<file path="src/rtl/bcd_updown_counter.sv">
// Multi-digit BCD up/down counter with clock-enable prescaler, parallel load and wrap pulse.
// Define BCD_CNT_SAT_EN to add the sat_mode port and run-time selectable saturation at the limits.
module bcd_updown_counter #(
   parameter int DIGITS   = 4,
   parameter int PRESCALE = 1_000_000
) (
   input  logic                clk,
   input  logic                reset_p,
   input  logic                enable,
   input  logic                up_down,
   input  logic                load,
   input  logic [4*DIGITS-1:0] load_value,
`ifdef BCD_CNT_SAT_EN
   input  logic                sat_mode,
`endif
   output logic [4*DIGITS-1:0] count,
   output logic                tick,
   output logic                carry,
   output logic                at_limit
);

   localparam int PW = (PRESCALE > 1) ? $clog2(PRESCALE) : 1;
   localparam logic [PW-1:0] PSC_LAST = PW'(PRESCALE - 1);

   logic [4*DIGITS-1:0] count_q, count_d;
   logic [PW-1:0]       psc_q, psc_d;
   logic                carry_q, carry_d;

   logic [4*DIGITS-1:0] step_cnt;
   logic [3:0]          dig;
   logic                cy;
   logic                all_nines, all_zeros;
   logic                sat_hold;

   // Digits above 9 are not valid BCD; pin them to 9 so the display never shows garbage.
   function automatic logic [4*DIGITS-1:0] clamp_bcd(input logic [4*DIGITS-1:0] v);
      logic [4*DIGITS-1:0] r;
      r = v;
      for (int i = 0; i < DIGITS; i++) begin
         if (v[4*i +: 4] > 4'd9) r[4*i +: 4] = 4'd9;
      end
      return r;
   endfunction

   always_comb begin
      all_nines = 1'b1;
      all_zeros = 1'b1;
      for (int i = 0; i < DIGITS; i++) begin
         if (count_q[4*i +: 4] != 4'd9) all_nines = 1'b0;
         if (count_q[4*i +: 4] != 4'd0) all_zeros = 1'b0;
      end
   end

   assign at_limit = up_down ? all_nines : all_zeros;

`ifdef BCD_CNT_SAT_EN
   assign sat_hold = sat_mode & at_limit;
`else
   assign sat_hold = 1'b0;
`endif

   assign tick = enable & (psc_q == PSC_LAST) & ~reset_p & ~load;

   // Ripple the +1/-1 through the digits; the whole word still updates on one edge.
   always_comb begin
      step_cnt = count_q;
      cy       = 1'b1;
      dig      = 4'd0;
      for (int i = 0; i < DIGITS; i++) begin
         dig = count_q[4*i +: 4];
         if (cy) begin
            if (up_down) begin
               if (dig == 4'd9) begin
                  dig = 4'd0;
                  cy  = 1'b1;
               end else begin
                  dig = dig + 4'd1;
                  cy  = 1'b0;
               end
            end else begin
               if (dig == 4'd0) begin
                  dig = 4'd9;
                  cy  = 1'b1;
               end else begin
                  dig = dig - 4'd1;
                  cy  = 1'b0;
               end
            end
         end
         step_cnt[4*i +: 4] = dig;
      end
   end

   always_comb begin
      count_d = count_q;
      psc_d   = psc_q;
      carry_d = 1'b0;
      if (load) begin
         count_d = clamp_bcd(load_value);
         psc_d   = '0;
      end else if (enable) begin
         psc_d = (psc_q == PSC_LAST) ? '0 : psc_q + 1'b1;
         if (tick && !sat_hold) begin
            count_d = step_cnt;
            carry_d = at_limit;
         end
      end
   end

   always_ff @(posedge clk) begin
      if (reset_p) begin
         count_q <= '0;
         psc_q   <= '0;
         carry_q <= 1'b0;
      end else begin
         count_q <= count_d;
         psc_q   <= psc_d;
         carry_q <= carry_d;
      end
   end

   assign count = count_q;
   assign carry = carry_q;

endmodule

</file>
<file path="config.mk">
export PLATFORM = ihp-sg13g2
export DESIGN_NAME = bcd_updown_counter
export DESIGN_NICKNAME = d
export VERILOG_FILES = /design/src/rtl/bcd_updown_counter.sv
export SDC_FILE = /design/constraint.sdc
export NUM_CORES = 1
export LEC_CHECK = 0
export BUFFER_PORTS_ARGS = -buffer_cell sg13g2_buf_2
export CAP_MARGIN = 30
export CORE_ASPECT_RATIO = 0.7
export CORE_UTILIZATION = 60
export CTS_BUF_LIST = sg13g2_buf_4
export CTS_CLUSTER_SIZE = 4
export DETAILED_ROUTE_END_ITERATION = 8
export PLACE_DENSITY = 0.84
export SYNTH_ARGS = -nofsm -noshare
export SYNTH_HDL_FRONTEND = slang
export SYNTH_SLANG_ARGS = --single-unit
</file>
<file path="constraint.sdc">
create_clock -name clk -period 1.95 [get_ports clk]
set_input_delay 0.195 -clock clk [delete_from_list [all_inputs] [get_ports clk]]
set_output_delay 0.195 -clock clk [all_outputs]
set_load 0.03 [all_outputs]
</file>
After elaboration in Yosys (flattened, before gate mapping)
Index checks and enable logic that the tools add are counted.

Register bits: 37.

$add $sub $neg: 9. Order comparisons: 4. Eq/ne operators: 9. Multiplexer cells: 43. Bitwise operators: 7. Reduce and logical (&&, ||, !) cells: 19.

Operators with widths (count): 4-bit 2-to-1 mux (19); 16-bit 2-to-1 mux (3); 20-bit by 1-bit adder with 20-bit output (second input constant) (1); 20-bit equality test (second input constant) (1); 1-bit 2-to-1 mux (20); 20-bit 2-to-1 mux (1); 4-bit by 1-bit adder with 4-bit output (second input constant) (4); 4-bit equality test (second input constant) (4); 4-bit > comparator (second input constant) (4); 4-bit logical NOT (4); 4-bit inequality test (second input constant) (4); 4-bit nonzero test (4); 4-bit by 1-bit subtractor with 4-bit output (second input constant) (4); 2-bit nonzero test (5); 3-bit AND reduction (3); 1-bit NOT (4); 4-bit OR reduction (1); 1-bit bitwise AND (3); 2-bit AND reduction (1); 2-bit OR reduction (1).

Depth between registers and ports, before layout
Depth after elaboration: 9. Depth in mapped cells: 8.

Least setup slack after synthesis
Ideal clock, no wire load.

Path type: reg2reg. Start: reg psc_q[0]. End: reg count_q[12] (netlist: count[12]). Arrival: 1386 ps. Required time: 1812 ps. Slack: 425 ps. Stages on the path, launching flop included: 7. Buffers on the path: 0. Period minus slack after synthesis: 1525 ps. Cell sequence: dfrbpq_1 > nand4_1 > or3_2 > nor3_2 > and3_1 > xnor2_1 > a221oi_1.

Longest elaborated chain between the ends: 6.

Ends and longest elaborated chain: from (decl) (RTL line 26) `logic [PW-1:0] psc_q, psc_d;`; from (signal assigned) (RTL line 117) `psc_q <= psc_d;`; 20-bit equality test (RTL line 62) `assign tick = enable & (psc_q == PSC_LAST) & ~reset_p & ~load;`; 1-bit bitwise AND (3 in series) (RTL line 62); via tick (RTL line 17) `output logic tick,`; 2-bit nonzero test (no line); 3-bit AND reduction (no line); to (signal assigned) (RTL line 116) `count_q <= count_d;`; to (decl) (RTL line 25) `logic [4*DIGITS-1:0] count_q, count_d;`.

The timed path passes the listed nets, and every way through them passes these cells. A chain may end at the register's enable or synchronous reset.

Worst setup path in the final report
Start: reg count_q[2] (netlist: count[2]). End: out at_limit.

Longest elaborated chain between the ends: 6. Elaborated cells between the ends (all ways): 11. Classes of those cells: eq/ne (1); mux (9); reduce/logical (1).

Ends and longest elaborated chain: 4-bit inequality test / 4-bit nonzero test (equally long branches) (RTL line 49, 50); 1-bit 2-to-1 mux (on tied branches) (4 in series) (RTL line 49, 50); 1-bit 2-to-1 mux * (RTL line 54) `assign at_limit = up_down ? all_nines : all_zeros;`; to (decl) (RTL line 19) `output logic at_limit`.

Every way passes the cells marked *; elsewhere a longest branch is shown, timed or not.

==> results.yml <==
logic_synthesis:
  synth-compound-area-share: 0.149
  synth_top_area_frac: 0.388
  synth_xor_area_frac: 0.0901
  synthMuxAreaShare: 0.0194
  synth_ff_type: "dfrbpq_1"
  synth-seq-cells: 37
  synth_comb_area_leader: "simple AND/OR/NAND/NOR gates"
  synth-seq-area-share: 0.388
  yosys_warnings: 1
  synth_area_leaders: "dfrbpq_1, nor2_1, xnor2_1"
  syn_area_per_cell_sq_um: 14.2
  yosys.area.top_type: "dfrbpq_1"
  syn_inst: 328
  ys_types: 31
  yosys.area_share.simple: 0.305
  syn_area_sq_um: 4670
worst_setup_path:
  endpoint_kind: "output port"
  path_class: "reg -> out"
  crit_path_max_fanout: 7
  ff2ff_setup_slack_ps: 290
  required_ps: 1750
  r2r-end: "count[12]$_SDFFE_PP0P_"
  r2r_cells: 6
  crit_arrival_ps: 1500
  rr_startpoint: "psc_q[0]$_SDFFE_PP0P_"
  cp-start-kind: "flop"
cts:
  cts.sinks: 37
  cts_setup_buffers: 0
  postCtsResizedCells: 0
  clk_pin_slew_ps: 40
  ctsHtreeMaxLevel: 3
  insertion_delay_ps: 220
  cts_buffer_depth: 2
  cts_hold_buf: 0
  cts_tree: "done"
  ctsRootBufferMaster: "buf_4"
  cts_made_buffers: 9
cells_and_area:
  final_common_cell: "nor2_1"
  most-common-layout-cells: "nor2_1, buf_2, dfrbpq_1, tiehi, buf_1"
  drive_gt1_frac: 0.124
  fin_nets: 439
  num_antenna_cells: 0
  fin_util: 0.723
  area_growth_pct: 16.9
  fillCellCount: 363
  multi_input_area_sq_um: 2630
  seq_area_sq_um: 1810
  final_area_sq_um: 5460
sta:
  tightest_slew_ps: 345
  period_minus_slack_ps: 1700
  relSlewSlack: 0.862
  hold_slack_ps: 156
  max_freq_mhz: 590
  drv_slew: 0
  setup_viol: 0
  skew_ps: 6.04
  rsz0062_at_grt: "no"
  hold_violations: 0
  timing.final.crit_share: 0.869
  drv_fanout: 0
  setup_tns_ps: 0
power_and_ir_drop:
  p_leak_nw: 152
  worst_ir_drop_vdd_mv: 2.78
  p_per_area_nw_per_um2: 301
  power_mw: 1.64
die:
  die_h_um: 109
  core_area_sq_um: 7550
  start_util: 0.619
  die_w_um: 140
  dieArea_sq_um: 15300
  rows: 19
  ios: 40
  nWellTaps: 0
hold_path:
  min_path_type: "in -> reg"
  holdPathEnd: "count[6]$_SDFFE_PP0P_"
  whs_path_depth: 3
  hold_start: "load_value[6]"
drt:
  wl_per_cell_um: 21.4
  firstDrtPassIters: 4
  final_antenna_net_count: 0
  vias_per_cell: 5.97
  first_iter_violations: 133
  drc: 0
  vias: 2500
  wl_um: 8960
placement:
  gp_congestion: 0.486
  dp_hpwl_um: 7090
  postPlaceCellArea_sq_um: 5310
  io_buffer_count: 39
run:
  drv_cap: 0
outcome:
  status: "complete, no violations"
global_routing:
  grt.overflow.total: 0
  grt_pass1_wl_um: 14800
  grt_usage: 0.0824
  grt_max_degree: 9
  antenna_found_initial: 0
  grt_pass1_vias: 2538
[routing by layer]
layer	vias up	part of all wire	track usage	wire, um
Metal1	1321	-	-	-
Metal3	67	0.45	0.137	4070
Metal5	-	0	0	0
Metal4	0	0.028	0.00150	247
Metal2	1112	0.52	0.198	4640
[per-stage QoR]
step	setup slack, ps	std cells
after floorplan	425	364
after CTS	275	419
after global routing	112	419
after detailed placement	261	407
final	255	419
after global placement	341	407
[cell type report]
cell class / instances / area share
multi-input cells: 257 / 0.482
flip-flops and latches: 37 / 0.332
repair buffers: 65 / 0.0994
tie cells: 37 / 0.0492
clock buffers: 9 / 0.0239
inverters: 11 / 0.0110
clock inverters: 3 / 0.00299
[state kept, by name (all words and copies together), names as in the netlist]
| signal | count |
|---|---|
| psc_q | 20 |
| count | 16 |
| carry | 1 |
[worst max-delay path by stage]
stage | startpoint | cells past startpoint | slack, ps | endpoint
final | count[2]$_SDFFE_PP0P_ | 7 | 250 | at_limit
after CTS | count[2]$_SDFFE_PP0P_ | 7 | 280 | at_limit
after detailed placement | enable | 7 | 260 | count[12]$_SDFFE_PP0P_
after global placement | enable | 7 | 340 | count[12]$_SDFFE_PP0P_
after global routing | count[2]$_SDFFE_PP0P_ | 7 | 110 | at_limit
after floorplan | psc_q[0]$_SDFFE_PP0P_ | 6 | 430 | count[12]$_SDFFE_PP0P_
[power breakdown]
part,switching (mW),internal [mW],total (mW)
sequential,0.0195,1.05,1.07
combinational,0.134,0.0866,0.221
clock,0.177,0.174,0.351
[worst max-delay path, cell delays in order, from the launching register on]
cell and delay, ps:
dfrbpq_1 190, buf_1 140, nor4_1 240, nand2b_1 150
nor3_1 120, a21oi_1 60, nor3_1 200, buf_2 180
[cell families (layout without fill, tap and decap cells)]
family                 count (synthesis)  after routing
AND/OR/NAND/NOR                      158            158
AO/OA/AOI/OAI                         65             65
flip-flops                            37             37
buffers and inverters                 33             88
XOR/XNOR                              29             29
multiplexers                           5              5
other                                  1             37
[cell usage after synthesis, types with 5 or more instances]
cell,number
nor2_1,44
dfrbpq_1,37
nand2_1,22
buf_1,21
o21ai_1,21
a21oi_1,20
nand3_1,17
xnor2_1,17
a221oi_1,15
nor3_1,15
xor2_1,12
inv_1,11
nand2b_1,9
and2_1,8
nand4_1,8
or2_1,7
nor4_1,6
a22oi_1,5
and3_1,5
mux2_1,5
(Power assumes the default switching activity.)
